==> src/rtl/cmd_decoder.sv <==
// Command decoder: turns received 8-byte frames into memory writes/reads and
// sends one response frame per accepted command back through the UART source.
module cmd_decoder #(
  parameter int TIMEOUT = 255
) (
  input  logic        iCLOCK,
  input  logic        iNRESET,
  input  logic        iDONE,
  input  logic [63:0] iFDATA,
  output logic        oMEM_WE,
  output logic        oMEM_RE,
  output logic [15:0] oMEM_ADDR,
  output logic [31:0] oMEM_WDATA,
  input  logic [31:0] iMEM_RDATA,
  input  logic        iMEM_VALID,
  output logic        oTX_START,
  output logic [63:0] oTX_DATA,
  input  logic        iTX_BUSY,
  output logic        oBUSY,
  output logic [7:0]  oDROPCNT,
  output logic [2:0]  oDBG_STATE
);

  localparam int CW = (TIMEOUT > 1) ? $clog2(TIMEOUT) : 1;

  typedef enum logic [2:0] {
    S_IDLE   = 3'd0,
    S_DECODE = 3'd1,
    S_MEMWR  = 3'd2,
    S_MEMRD  = 3'd3,
    S_RESP   = 3'd4,
    S_TXWAIT = 3'd5
  } state_t;

  state_t        state_q, state_d;
  logic [63:0]   frame_q, frame_d;
  logic [63:0]   resp_q, resp_d;
  logic [CW-1:0] tmo_q, tmo_d;
  logic          re_first_q, re_first_d;
  logic          seen_q, seen_d;
  logic [7:0]    drop_q, drop_d;

  logic          accept;
  logic          mem_we;
  logic          mem_re;
  logic          tx_start;
  logic [15:0]   f_op;
  logic [15:0]   f_addr;
  logic [31:0]   f_data;

  assign f_op   = frame_q[63:48];
  assign f_addr = frame_q[47:32];
  assign f_data = frame_q[31:0];

  always_comb begin
    state_d    = state_q;
    frame_d    = frame_q;
    resp_d     = resp_q;
    tmo_d      = tmo_q;
    re_first_d = 1'b0;
    seen_d     = seen_q;
    drop_d     = drop_q;
    accept     = 1'b0;
    mem_we     = 1'b0;
    mem_re     = 1'b0;
    tx_start   = 1'b0;

    case (state_q)
      S_IDLE: begin
        if (iDONE) accept = 1'b1;
      end
      S_DECODE: begin
        case (f_op)
          16'h0001: begin
            state_d = S_MEMWR;
            resp_d  = {f_op | 16'h8000, f_addr, f_data};
          end
          16'h0002: begin
            state_d    = S_MEMRD;
            re_first_d = 1'b1;
            tmo_d      = '0;
          end
          16'h0000: begin
            state_d = S_RESP;
            resp_d  = {f_op | 16'h8000, f_addr, f_data};
          end
          default: begin
            state_d = S_RESP;
            resp_d  = {16'hFFFF, f_addr, 32'h0};
          end
        endcase
      end
      S_MEMWR: begin
        mem_we  = 1'b1;
        state_d = S_RESP;
      end
      S_MEMRD: begin
        // First MEMRD cycle issues the strobe; valid is only sampled afterwards.
        if (re_first_q) begin
          mem_re = 1'b1;
        end else if (iMEM_VALID) begin
          resp_d  = {f_op | 16'h8000, f_addr, iMEM_RDATA};
          state_d = S_RESP;
        end else if (tmo_q == CW'(TIMEOUT - 1)) begin
          resp_d  = {16'hFFFE, f_addr, 32'h0};
          state_d = S_RESP;
        end else begin
          tmo_d = tmo_q + 1'b1;
        end
      end
      S_RESP: begin
        if (!iTX_BUSY) begin
          tx_start = 1'b1;
          seen_d   = 1'b0;
          state_d  = S_TXWAIT;
        end
      end
      S_TXWAIT: begin
        if (iTX_BUSY) begin
          seen_d = 1'b1;
        end else if (seen_q) begin
          state_d = S_IDLE;
          if (iDONE) accept = 1'b1;
        end
      end
      default: state_d = S_IDLE;
    endcase

    // A frame arriving on the TXWAIT->IDLE transition is taken, not dropped.
    if (accept) begin
      frame_d = iFDATA;
      state_d = S_DECODE;
    end else if (iDONE) begin
      drop_d = (drop_q == 8'hFF) ? drop_q : drop_q + 8'd1;
    end
  end

  always_ff @(posedge iCLOCK or negedge iNRESET) begin
    if (!iNRESET) begin
      state_q    <= S_IDLE;
      frame_q    <= '0;
      resp_q     <= '0;
      tmo_q      <= '0;
      re_first_q <= 1'b0;
      seen_q     <= 1'b0;
      drop_q     <= '0;
    end else begin
      state_q    <= state_d;
      frame_q    <= frame_d;
      resp_q     <= resp_d;
      tmo_q      <= tmo_d;
      re_first_q <= re_first_d;
      seen_q     <= seen_d;
      drop_q     <= drop_d;
    end
  end

  assign oMEM_WE    = mem_we;
  assign oMEM_RE    = mem_re;
  assign oMEM_ADDR  = f_addr;
  assign oMEM_WDATA = f_data;
  assign oTX_START  = tx_start;
  assign oTX_DATA   = resp_q;
  assign oBUSY      = (state_q != S_IDLE);
  assign oDROPCNT   = drop_q;
  assign oDBG_STATE = state_q;

endmodule

==> config.mk <==
export PLATFORM = asap7
export DESIGN_NAME = cmd_decoder
export DESIGN_NICKNAME = d
export VERILOG_FILES = /design/src/rtl/cmd_decoder.sv
export SDC_FILE = /design/constraint.sdc
export NUM_CORES = 1
export LEC_CHECK = 0
export BUFFER_PORTS_ARGS = -buffer_cell BUFx2_ASAP7_75t_R
export CORE_MARGIN = 1
export CORE_UTILIZATION = 54
export CORNER = BC
export DETAILED_ROUTE_END_ITERATION = 8
export PLACE_DENSITY = 0.88
export SLEW_MARGIN = 10
export SYNTH_ARGS = -nofsm -noshare
export SYNTH_HDL_FRONTEND = slang
export SYNTH_SLANG_ARGS = --single-unit
==> constraint.sdc <==
# times in ps, capacitances in fF
create_clock -name iCLOCK -period 300 [get_ports iCLOCK]
set_input_delay 60 -clock iCLOCK [delete_from_list [all_inputs] [get_ports iCLOCK]]
set_output_delay 60 -clock iCLOCK [all_outputs]
set_load 1 [all_outputs]
### Yosys cells after proc, flatten, opt, wreduce, memory -nomap -nowiden

Index checks and enable logic that the tools add are counted.

| storage, ports and cells | value |
|---|---|
| flip-flop bits (word level) | 149 |
| input bits | 101 |
| output and inout port bits | 127 |
| word-level logic and storage cells | 78 |

| operators by class | value |
|---|---|
| add/sub/neg operators | 2 |
| eq/ne operators | 23 |
| multiplexer cells | 33 |
| bitwise gates (word level) | 2 |
| reductions and logical operators | 11 |

Operator list:

| cell | number |
|---|---|
| 64-bit case mux with 2 select lines | 2 |
| 64-bit two-way mux | 3 |
| 8-bit two-way mux | 4 |
| 3-bit two-way mux | 7 |
| 3-bit case mux with 6 select lines | 1 |
| 8-bit by 1-bit adder with 8-bit output (second input constant) | 2 |
| 16-bit by 1-bit equality test with 1-bit output (second input constant) | 1 |
| 16-bit by 2-bit equality test with 1-bit output (second input constant) | 1 |
| 8-bit equality test (second input constant) | 2 |
| 16-bit zero test | 1 |
| 2-bit != test (second input constant) | 8 |
| 8-bit case mux with 2 select lines | 1 |
| 3-bit != test (second input constant) | 5 |
| 1-bit two-way mux | 12 |
| 3-bit by 2-bit equality test with 1-bit output (second input constant) | 2 |
| 3-bit equality test (second input constant) | 2 |
| 3-bit case mux with 2 select lines | 1 |
| 3-bit AND reduction | 2 |
| 6-bit AND reduction | 1 |
| 5-bit AND reduction | 1 |
| 4-bit != test (second input constant) | 1 |
| 1-bit case mux with 2 select lines | 2 |
| 4-bit AND reduction | 1 |
| 2-bit nonzero test | 2 |
| other kinds (5) | 6 |

### Depth between registers and ports, before layout

Gate-level depths: netlist of run 1.

| logic depth | value |
|---|---|
| word-level depth | 6 |
| gate-level depth with buffers | 9 |
| mapped depth without buffers | 6 |

### Least setup slack after synthesis of run 1

OpenSTA, ideal clock, no wires.

| timing path | value |
|---|---|
| path type | register to register |
| start | register tmo_q[4] |
| end | register resp_q[58], in the netlist oTX_DATA[58] |
| setup time | 14.8 ps |
| data arrival time | 209.7 ps |
| required time | 285.2 ps |
| path slack | 75.5 ps |
| stages on the path, launching flop included | 9 |
| buffers on the path | 2 |
| cell sequence | DFFASRHQNx1 -> OR4x1 -> OR5x1 -> AND2x2 -> AO32x1 -> BUFx6f -> BUFx4f -> AOI211x1 -> AO21x1 |

| between the ends | value |
|---|---|
| cells in the longest elaborated chain, start to end | 3 |

Ends and longest elaborated chain:

| item | RTL line | source |
|---|---|---|
| from (decl) | 38 | `logic [CW-1:0] tmo_q, tmo_d;` |
| from (signal assigned) | 151 | `tmo_q <= tmo_d;` |
| 8-bit equality test | 104 | `end else if (tmo_q == CW'(TIMEOUT - 1)) begin` |
| 3-bit != test (no line) | n/a |  |
| 4-bit AND reduction (no line) | n/a |  |
| to (signal assigned) | 150 | `resp_q <= resp_d;` |
| to (decl) | 37 | `logic [63:0] resp_q, resp_d;` |

Every way passes these cells.
A chain may end at the register's enable or synchronous reset.

### Worst setup path in the final report of run 1

| timing path | value |
|---|---|
| start | register state_q[2], in the netlist oDBG_STATE[2] |
| end | output port oMEM_RE |

| between the ends | value |
|---|---|
| cells in the longest elaborated chain, start to end | 2 |

Ends and longest elaborated chain:

| item | RTL line | source |
|---|---|---|
| from (decl) | 35 | `state_t state_q, state_d;` |
| from (signal assigned) | 148 | `state_q <= state_d;` |
| 3-bit by 2-bit equality test with 1-bit output | 68 | `case (state_q)` |
| 1-bit two-way mux | 68 |  |
| to (decl) | 11 | `output logic oMEM_RE,` |

Every way passes these cells.

==> impl_metrics.csv, run 1 <==
group,metric,value,unit
outcome,outcome,"finished, final reports clean",
final_layout,fin_cells,1174,
detailed_routing,vias_per_cell,6.81,
logic_synthesis,post-synth-top-count-cell,"DFFASRHQNx1",
logic_synthesis,syn_avg_cell_area,0.144,µm²
clock_network,root_buffer,"BUFx4",
global_routing,grt_pass1_wl,3740,µm
logic_synthesis,synth_top_area_cell,"DFFASRHQNx1",
timing,setup_tns,0,ps
floorplanning,core-area,193,µm²
floorplanning,pin_count,228,
clock_network,clk_latency,63,ps
power_and_ir_drop,p_clk_share,18.9,%
detailed_routing,drc,0,
logic_synthesis,synthFlopType,"DFFASRHQNx1",
timing,rsz0062_at_grt,"false",
logic_synthesis,async_flop_share,100,%
clock_network,clk_pin_slew,12,ps
timing,period_minus_slack,272,ps
placed_design,port-buffer-count,227,
timing,drv_slew,0,
floorplanning,die_x,16.1,µm
final_layout,nFillCells,952,
placed_design,gp_congestion,0.572,
timing,holdWs,7.41,ps
global_routing,grt_pass1_vias,7369,
setup_path,cp-startpoint,"oDBG_STATE[2]",
timing,fmax,3670,MHz
global_routing,grt.total_usage,11.2,%
power_and_ir_drop,powerDensity,30200,nW/µm²
global_routing,grt_max_degree,62,
placed_design,place_ws,45.5,ps
clock_network,cts_buffers,17,
power_and_ir_drop,p_seq_share,36.1,%
final_layout,drive_gt1_share,33.2,%
power_and_ir_drop,power.switching,1.38,mW
clock_network,cts-hold-fix-buffers,0,
logic_synthesis,synth_top_area_share,52.7,%
floorplanning,dieHeight,16.1,µm
logic_synthesis,yosys_warnings,1,
placed_design,hpwl,1780,µm
detailed_routing,drt-pass1-iter-count,4,
timing,fin_ws,27.6,ps
logic_synthesis,ys_types,31,
timing,period_share,90.8,%
clock_network,cts_tree,"done",
setup_path,cp-end-kind,"output pin",
placed_design,dp.cells,1142,
floorplanning,die_area,259,µm²
floorplanning,std_cell_rows,51,
clock_network,htree_levels,4,
detailed_routing,post_drt_wl_per_cell,2.04,µm
setup_path,arrival,212,ps
detailed_routing,vias,8000,
setup_path,rrSetupSlack,28,ps
setup_path,path_class,"reg2out",
power_and_ir_drop,power,4.02,mW
final_layout,area_growth,24.2,%
setup_path,worstPathRequired,240,ps
timing,finalHoldViolCount,0,
timing,slew_headroom,53.5,%
power_and_ir_drop,leakage,59.9,nW
logic_synthesis,synth_area_leaders,"DFFASRHQNx1 (53%), AO21x1 (7.8%), BUFx2 (5.7%)",
setup_path,r2r-end,"oTX_DATA[4]",
global_routing,grt-ovfl-total,0,
timing,fin_skew,4.96,ps
setup_path,start_kind,"register",
power_and_ir_drop,intPower,2.65,mW
setup_path,path_max_fanout,9,
setup_path,r2r-start,"oDBG_STATE[1]",
logic_synthesis,syn_inst,742,
min_path,hold_class,"in2async",
logic_synthesis,synth_area,107,µm²
timing,finalSetupViolCount,0,
detailed_routing,drt_wl_total,2390,µm
setup_path,worstSetupEndpoint,"oMEM_RE",
flow_run,cap_violations,0,
timing,tightest_slew,149,ps
floorplanning,initial_core_util,55.4,%
power_and_ir_drop,power_frac_comb,45.1,%
power_and_ir_drop,swShare,34.2,%
setup_path,r2r_cells,7,
clock_network,cts.sinks,149,
logic_synthesis,seq_area_frac_synth,52.7,%
power_and_ir_drop,irDropWorstVdd,8.45,mV
detailed_routing,drt_iter0_drc,290,
final_layout,layout.nets,1160,
detailed_routing,ant_nets,0,
clock_network,ctsResizeCount,0,
logic_synthesis,synth-seq-cells,149,
logic_synthesis,synth_commonest_cells,"DFFASRHQNx1 (149), INVx1 (131), AO21x1 (95)",
final_layout,antennaDiodeCount,0,
clock_network,postCtsSetupBuffers,0,
clock_network,cts_buffer_depth,2,
cell type report:
class,count,area [µm²],share of cell area [%]
Tie cell,149,6.52,4.90
Clock buffer,24,4.72,3.55
Tap cell,102,2.97,2.23
Timing Repair Buffer,245,18.4,13.8
Inverter,134,5.90,4.44
Multi-Input combinational cell,363,37.1,27.9
Clock inverter,8,0.919,0.690
Sequential cell,149,56.5,42.4
routing by layer:
metal / part of all wire [%] / wire, µm / vias to the layer above / track usage, %
M7: 0 / 0 / - / 0
M3: 48 / 1160 / 727 / 22.1
M2: 32 / 761 / 4243 / 25.0
M5: 4.8 / 114 / 0 / 3.99
M1: - / - / 2893 / -
M4: 15 / 356 / 137 / 4.16
M6: 0 / 0 / 0 / 0
layout by cell type (no fill, tap or decap), types with 2 or more instances in the layout:
| cell type | netlist | routed |
|---|---|---|
| AOI211x1 | 14 | 14 |
| BUFx8 | 0 | 2 |
| INVx2 | 3 | 3 |
| DFFASRHQNx1 | 149 | 149 |
| OR4x1 | 5 | 5 |
| TIEHIx1 | 1 | 149 |
| OR2x2 | 3 | 3 |
| INVx3 | 0 | 3 |
| AO21x1 | 95 | 95 |
| OR3x1 | 7 | 7 |
| AND4x1 | 8 | 8 |
| BUFx2 | 84 | 227 |
| OA21x2 | 52 | 52 |
| OAI21x1 | 14 | 14 |
| NAND2x1 | 29 | 29 |
| BUFx12 | 0 | 4 |
| NOR2x1 | 19 | 19 |
| BUFx6f | 4 | 5 |
| XNOR2x2 | 4 | 4 |
| BUFx3 | 4 | 14 |
| INVx5 | 0 | 2 |
| AOI22x1 | 2 | 2 |
| BUFx10 | 0 | 16 |
| AO221x1 | 34 | 34 |
| INVx4 | 0 | 2 |
| INVx1 | 131 | 131 |
| AND3x1 | 53 | 53 |
| AND2x2 | 15 | 15 |
| OR5x1 | 3 | 3 |
sequential cells by signal (all words and copies together), names as in the netlist:
| signal | cells |
|---|---|
| re_first_q | 1 |
| oDROPCNT | 8 |
| tmo_q | 8 |
| oDBG_STATE | 3 |
| oTX_DATA | 64 |
| frame_q | 64 |
| seen_q | 1 |
cell families after synthesis:
kind of cell | synth area share, %
other | 0.0408
flip-flops | 52.7
AND/OR/NAND/NOR | 12.0
buffers and inverters | 12.6
XOR/XNOR | 0.749
AO/OA/AOI/OAI | 21.9
power by group through the flow:
| stage | registers [mW] | logic (mW) | clock network, mW |
|---|---|---|---|
| final | 1.45 | 1.81 | 0.759 |
| after floorplan | 1.43 | 1.46 | 0 |
| after CTS | 1.45 | 1.81 | 0.761 |
| after global routing | 1.47 | 1.89 | 0.785 |
| after detailed placement | 1.47 | 1.80 | 0 |
| after global placement | 1.46 | 1.79 | 0 |
stage by stage:
step	utilization [%]	instance area (µm²)
2_1_floorplan	-	114
3_3_place_gp	65.9	127
3_5_place_dp	65.9	127
4_1_cts	68.8	133
5_1_grt	68.8	133
6_report	68.8	133
critical path: stages, from the launching register on:
cell         delay (ps)
DFFASRHQNx1          63
INVx2                16
OR3x1                39
NOR2x1               13
BUFx2                16
worst min-delay path by stage:
stage            startpoint      endpoint  slack (ps)  depth (start not counted)
6_report            iNRESET   oDROPCNT[7]           7                          1
5_1_grt          iFDATA[63]   frame_q[63]           6                          2
3_5_place_dp   oTX_DATA[63]  oTX_DATA[63]          37                          1
2_1_floorplan  oTX_DATA[63]  oTX_DATA[63]          36                          1
4_1_cts          iFDATA[62]   frame_q[62]           8                          2
3_3_place_gp   oTX_DATA[63]  oTX_DATA[63]          37                          1
Power figures use the tool's default switching activity.
==> run 2: changes to the inputs <==
--- a/config.mk
+++ b/config.mk
@@ -11,6 +11,7 @@
 export CORNER = BC
 export DETAILED_ROUTE_END_ITERATION = 8
 export PLACE_DENSITY = 0.88
+export REMOVE_ABC_BUFFERS = 1
 export SLEW_MARGIN = 10
 export SYNTH_ARGS = -nofsm -noshare
 export SYNTH_HDL_FRONTEND = slang
==> run 2 against run 1 <==
Highest routed layer unchanged. Sequential power barely moved. Cell count fell by 0.34%. Critical path type unchanged. Largest cell class unchanged. Non-clock buffer count shrank 4.
==> impl_metrics.csv, run 2 (synthesized netlist as in run 1, its figures left out) <==
group,metric,value,unit
power_and_ir_drop,power_frac_comb,45.9,%
clock_network,cts.sinks,149,
timing,tightest_slew,158,ps
floorplanning,std_cell_rows,51,
global_routing,grt_pass1_wl,3810,µm
final_layout,multi_input_area,37.1,µm²
detailed_routing,ant_nets,0,
final_layout,nFillCells,999,
timing,slew_headroom,50.7,%
clock_network,cts_buffer_depth,2,
floorplanning,initial_core_util,55.4,%
final_layout,final_common_cell,"BUFx2",
clock_network,cts-hold-fix-buffers,0,
timing,fmax,3650,MHz
detailed_routing,dr_wl_m3,1170,µm
detailed_routing,drt-pass1-iter-count,4,
timing,rsz0062_at_grt,"false",
final_layout,layout.nets,1156,
global_routing,grt_pass1_vias,7472,
clock_network,cts_tree,"done",
clock_network,clk_pin_slew,15,ps
setup_path,worstPathRequired,240,ps
power_and_ir_drop,p_clk_share,17.4,%
final_layout,regArea,56.5,µm²
power_and_ir_drop,swShare,35.4,%
setup_path,cp-end-kind,"output pin",
clock_network,root_buffer,"BUFx4",
timing,fin_ws,25.9,ps
floorplanning,die_x,16.1,µm
detailed_routing,vias_per_cell,6.87,
timing,setup_tns,0,ps
power_and_ir_drop,irDropWorstVdd,7.53,mV
timing,period_share,91.4,%
setup_path,rrSetupSlack,33,ps
timing,period_minus_slack,274,ps
timing,fin_skew,4.25,ps
timing,finalHoldViolCount,0,
setup_path,cp-startpoint,"oDBG_STATE[2]",
power_and_ir_drop,powerDensity,29900,nW/µm²
power_and_ir_drop,power.switching,1.40,mW
clock_network,clk_latency,62,ps
clock_network,ctsResizeCount,0,
floorplanning,dieHeight,16.1,µm
setup_path,r2r-end,"oTX_DATA[39]",
detailed_routing,vias,8038,
placed_design,place_ws,44.5,ps
setup_path,path_class,"reg2out",
setup_path,start_kind,"register",
detailed_routing,routed-wl-m4,374,µm
detailed_routing,drt_iter0_drc,247,
floorplanning,core-area,193,µm²
setup_path,arrival,214,ps
global_routing,grt-ovfl-total,0,
placed_design,gp_congestion,0.570,
power_and_ir_drop,p_seq_share,36.7,%
placed_design,hpwl,1800,µm
final_layout,antennaDiodeCount,0,
outcome,outcome,"finished, final reports clean",
setup_path,r2r_cells,7,
final_layout,drive_gt1_share,33.0,%
placed_design,port-buffer-count,227,
global_routing,grt_max_degree,66,
global_routing,grt.total_usage,11.4,%
detailed_routing,drc,0,
detailed_routing,m2Wirelength,785,µm
detailed_routing,post_drt_wl_per_cell,2.09,µm
setup_path,r2r-start,"oDBG_STATE[1]",
detailed_routing,drt_wl_total,2450,µm
min_path,hold_class,"in2async",
floorplanning,pin_count,228,
clock_network,postCtsSetupBuffers,0,
final_layout,area_growth,23.4,%
power_and_ir_drop,intPower,2.55,mW
power_and_ir_drop,leakage,59.1,nW
timing,drv_slew,0,
timing,finalSetupViolCount,0,
clock_network,cts_buffers,17,
flow_run,cap_violations,0,
setup_path,path_max_fanout,9,
final_layout,mostFrequentLayoutCells,"BUFx2 (226), DFFASRHQNx1 (149), TIEHIx1 (149), INVx1 (131), AO21x1 (95)",
clock_network,htree_levels,4,
floorplanning,die_area,259,µm²
==> run 2: cell count changes in the layout (fill, tap and decap cells not counted), sizes merged <==
cell / previous run / this run
INV: 141 / 147
BUF: 269 / 259
==> run 2: metrics by stage <==
| step | util, % | hold WS [ps] | cell area (µm²) | instances | total power [mW] |
|---|---|---|---|---|---|
| 2_1_floorplan | - | 36.0 | 106 | 795 | 2.74 |
| 3_3_place_gp | 65.8 | 37.5 | 127 | 1138 | 3.23 |
| 3_5_place_dp | 65.8 | 37.4 | 127 | 1138 | 3.27 |
| 4_1_cts | 68.4 | 8.84 | 132 | 1170 | 3.95 |
| 5_1_grt | 68.4 | 6.24 | 132 | 1170 | 4.07 |
| 6_report | 68.4 | 4.76 | 132 | 1170 | 3.95 |
==> run 2: worst max-delay path by stage <==
stage,end,slack [ps],cells after the start
2_1_floorplan,oDBG_STATE[2],-72,5
3_3_place_gp,oTX_DATA[7],49,7
3_5_place_dp,oTX_DATA[28],44,7
4_1_cts,oMEM_RE,26,4
5_1_grt,oMEM_RE,20,4
6_report,oMEM_RE,26,4
==> run 2: routing by layer <==
| layer | share of wire (%) | vias to the layer above | GRT usage [%] |
|---|---|---|---|
| M7 | 0 | - | 0 |
| M6 | 0 | 0 | 0 |
| M5 | 5.1 | 0 | 4.14 |
| M4 | 15 | 135 | 3.90 |
| M3 | 48 | 731 | 22.0 |
| M2 | 32 | 4287 | 26.6 |
| M1 | - | 2885 | - |
==> run 2: cell type report <==
class	instances	area share, %
Clock buffer	18	2.72
Timing Repair Buffer	241	13.7
Clock inverter	14	1.08
Tap cell	102	2.25
Multi-Input combinational cell	363	28.1
Inverter	134	4.47
Tie cell	149	4.93
Sequential cell	149	42.7
==> run 2: critical path, cell delays in order (launching register included) <==
cell	delay, ps
DFFASRHQNx1	64
INVx2	16
OR3x1	40
NOR2x1	13
BUFx2	16
==> run 2: power groups by stage <==
stage          Sequential [mW]  Combinational [mW]  Clock [mW]
2_1_floorplan             1.44                1.30           0
3_3_place_gp              1.46                1.78           0
3_5_place_dp              1.47                1.80           0
4_1_cts                   1.45                1.81       0.689
5_1_grt                   1.47                1.90       0.713
6_report                  1.45                1.81       0.687
==> run 3: changes to the inputs <==
--- a/config.mk
+++ b/config.mk
@@ -7,10 +7,10 @@
 export LEC_CHECK = 0
 export BUFFER_PORTS_ARGS = -buffer_cell BUFx2_ASAP7_75t_R
 export CORE_MARGIN = 1
-export CORE_UTILIZATION = 54
+export CORE_UTILIZATION = 39
 export CORNER = BC
 export DETAILED_ROUTE_END_ITERATION = 8
-export PLACE_DENSITY = 0.88
+export PLACE_DENSITY = 0.69
 export REMOVE_ABC_BUFFERS = 1
 export SLEW_MARGIN = 10
 export SYNTH_ARGS = -nofsm -noshare
==> run 3 against run 2 <==
Sequential power about the same. Setup slack improved by 1.6 ps. First-iteration DRC count decreased by 14%. Critical path depth unchanged. Cell count increased by 2.1%. Hold slack improved by 0.76 ps. Critical endpoint unchanged. Largest cell class unchanged.
==> impl_metrics.csv, run 3 (synthesized netlist as in run 1, its figures left out) <==
group,metric,value,unit
detailed_routing,vias,7958,
setup_path,cp_cell_sequence,"INVx2 > OR3x1 > NOR2x1 > BUFx2",
setup_path,r2r_cells,7,
setup_path,cpPeakStageDelay,64,ps
setup_path,rrSetupSlack,42,ps
setup_path,path_class,"reg2out",
global_routing,grt.total_usage,8.89,%
clock_network,cts_tree,"done",
setup_path,r2r-end,"oTX_DATA[17]",
final_layout,drive_gt1_share,33.3,%
final_layout,mostFrequentLayoutCells,"BUFx2 (228), DFFASRHQNx1 (149), TIEHIx1 (149), INVx1 (131), AO21x1 (95)",
global_routing,grt_pass1_vias,7184,
final_layout,antennaDiodeCount,0,
placed_design,place_ws,50.2,ps
timing,period_minus_slack,272,ps
power_and_ir_drop,power.switching,1.40,mW
global_routing,grt_max_degree,45,
timing,fmax,3670,MHz
min_path,hold_end,"frame_q[51]",
timing,finalSetupViolCount,0,
placed_design,gp_congestion,0.555,
clock_network,htree_levels,4,
global_routing,grt-ovfl-total,0,
timing,fin_skew,6.95,ps
setup_path,path_max_fanout,9,
detailed_routing,vias_per_cell,6.66,
min_path,hold_class,"in2reg",
power_and_ir_drop,irDropWorstVdd,9.60,mV
power_and_ir_drop,power,3.95,mW
floorplanning,dieHeight,18.6,µm
final_layout,fin_cells,1195,
setup_path,r2r-start,"tmo_q[4]",
setup_path,cp-end-kind,"output pin",
setup_path,worstPathRequired,240,ps
final_layout,layout.nets,1162,
power_and_ir_drop,powerDensity,29700,nW/µm²
power_and_ir_drop,intPower,2.55,mW
final_layout,area_growth,24.1,%
clock_network,clk_latency,66,ps
detailed_routing,drt_iter0_drc,212,
power_and_ir_drop,p_clk_share,17.6,%
clock_network,cts.sinks,149,
clock_network,cts-hold-fix-buffers,0,
clock_network,clk_pin_slew,15,ps
timing,tightest_slew,101,ps
setup_path,arrival,212,ps
timing,finalHoldViolCount,0,
outcome,outcome,"finished, final reports clean",
detailed_routing,post_drt_wl_per_cell,2.14,µm
power_and_ir_drop,p_seq_share,36.6,%
final_layout,nFillCells,1453,
clock_network,postCtsSetupBuffers,0,
timing,slew_headroom,68.4,%
flow_run,cap_violations,0,
floorplanning,pin_count,228,
setup_path,start_kind,"register",
clock_network,cts_buffers,17,
min_path,whs_path_depth,2,
timing,rsz0062_at_grt,"false",
detailed_routing,drc,0,
power_and_ir_drop,leakage,59.3,nW
clock_network,root_buffer,"BUFx4",
min_path,hp-start,"iFDATA[51]",
floorplanning,core-area,272,µm²
floorplanning,std_cell_rows,61,
placed_design,dp.cells,1163,
timing,fin_ws,27.5,ps
floorplanning,die_x,18.6,µm
timing,period_share,90.8,%
detailed_routing,drt_wl_total,2560,µm
detailed_routing,drt-pass1-iter-count,4,
floorplanning,die_area,345,µm²
final_layout,final_common_cell,"BUFx2",
floorplanning,initial_core_util,39.4,%
clock_network,cts_buffer_depth,2,
detailed_routing,ant_nets,0,
power_and_ir_drop,power_frac_comb,45.8,%
power_and_ir_drop,swShare,35.4,%
timing,drv_slew,0,
global_routing,grt_pass1_wl,3850,µm
setup_path,slowest_stage,"DFFASRHQNx1",
placed_design,port-buffer-count,227,
placed_design,hpwl,1840,µm
clock_network,ctsResizeCount,0,
run 3: cell types whose count changed in the layout (fill, tap and decap cells not counted), sizes merged:
cell | previous run | this run
INV | 147 | 146
BUF | 259 | 266
CKINVDC | 1 | 0
run 3: layout make-up:
class	instances	area, µm²	share of cell area, %
Clock inverter	12	1.15	0.867
Tie cell	149	6.52	4.90
Sequential cell	149	56.5	42.5
Tap cell	122	3.56	2.68
Clock buffer	19	3.67	2.76
Timing Repair Buffer	247	18.5	13.9
Inverter	134	5.90	4.44
Multi-Input combinational cell	363	37.1	27.9
run 3: worst max path at each step:
stage | from | to | slack (ps) | depth (start not counted)
after detailed placement | tmo_q[4] | oTX_DATA[17] | 50 | 7
after global placement | tmo_q[4] | oTX_DATA[27] | 52 | 7
final | oDBG_STATE[2] | oMEM_RE | 28 | 4
after global routing | oDBG_STATE[2] | oMEM_RE | 17 | 4
after CTS | oDBG_STATE[2] | oMEM_RE | 25 | 4
after floorplan | oDBG_STATE[0] | oDBG_STATE[2] | -72 | 5
run 3: worst max-delay path: cells and delay by family (launching register included):
kind	cells	cell delay, ps
buffers and inverters	2	32
DFF	1	64
and+or+nand+nor	2	51
run 3: power groups by stage:
stage               logic (mW)  registers [mW]  clock network, mW
finish                    1.81            1.44              0.696
global route              1.90            1.46              0.729
CTS                       1.82            1.45              0.705
detailed placement        1.81            1.46                  0
global placement          1.80            1.46                  0
floorplan                 1.30            1.44                  0
run 3: metal layers:
metal / track usage, % / routed length [µm]
M3: 16.0 / 1120
M4: 3.39 / 327
M7: 0 / 0
M5: 2.95 / 110
M2: 21.9 / 994
M6: 0 / 0
run 3: metrics by stage:
step | hold WS (ps) | TNS, ps | util (%) | cell area, µm²
3_5_place_dp | 37.2 | 0 | 47.0 | 128
2_1_floorplan | 36.0 | -3550 | - | 106
6_report | 5.53 | 0 | 48.8 | 133
4_1_cts | 2.86 | 0 | 48.8 | 133
3_3_place_gp | 37.6 | 0 | 47.0 | 128
5_1_grt | 1.75 | 0 | 48.8 | 133
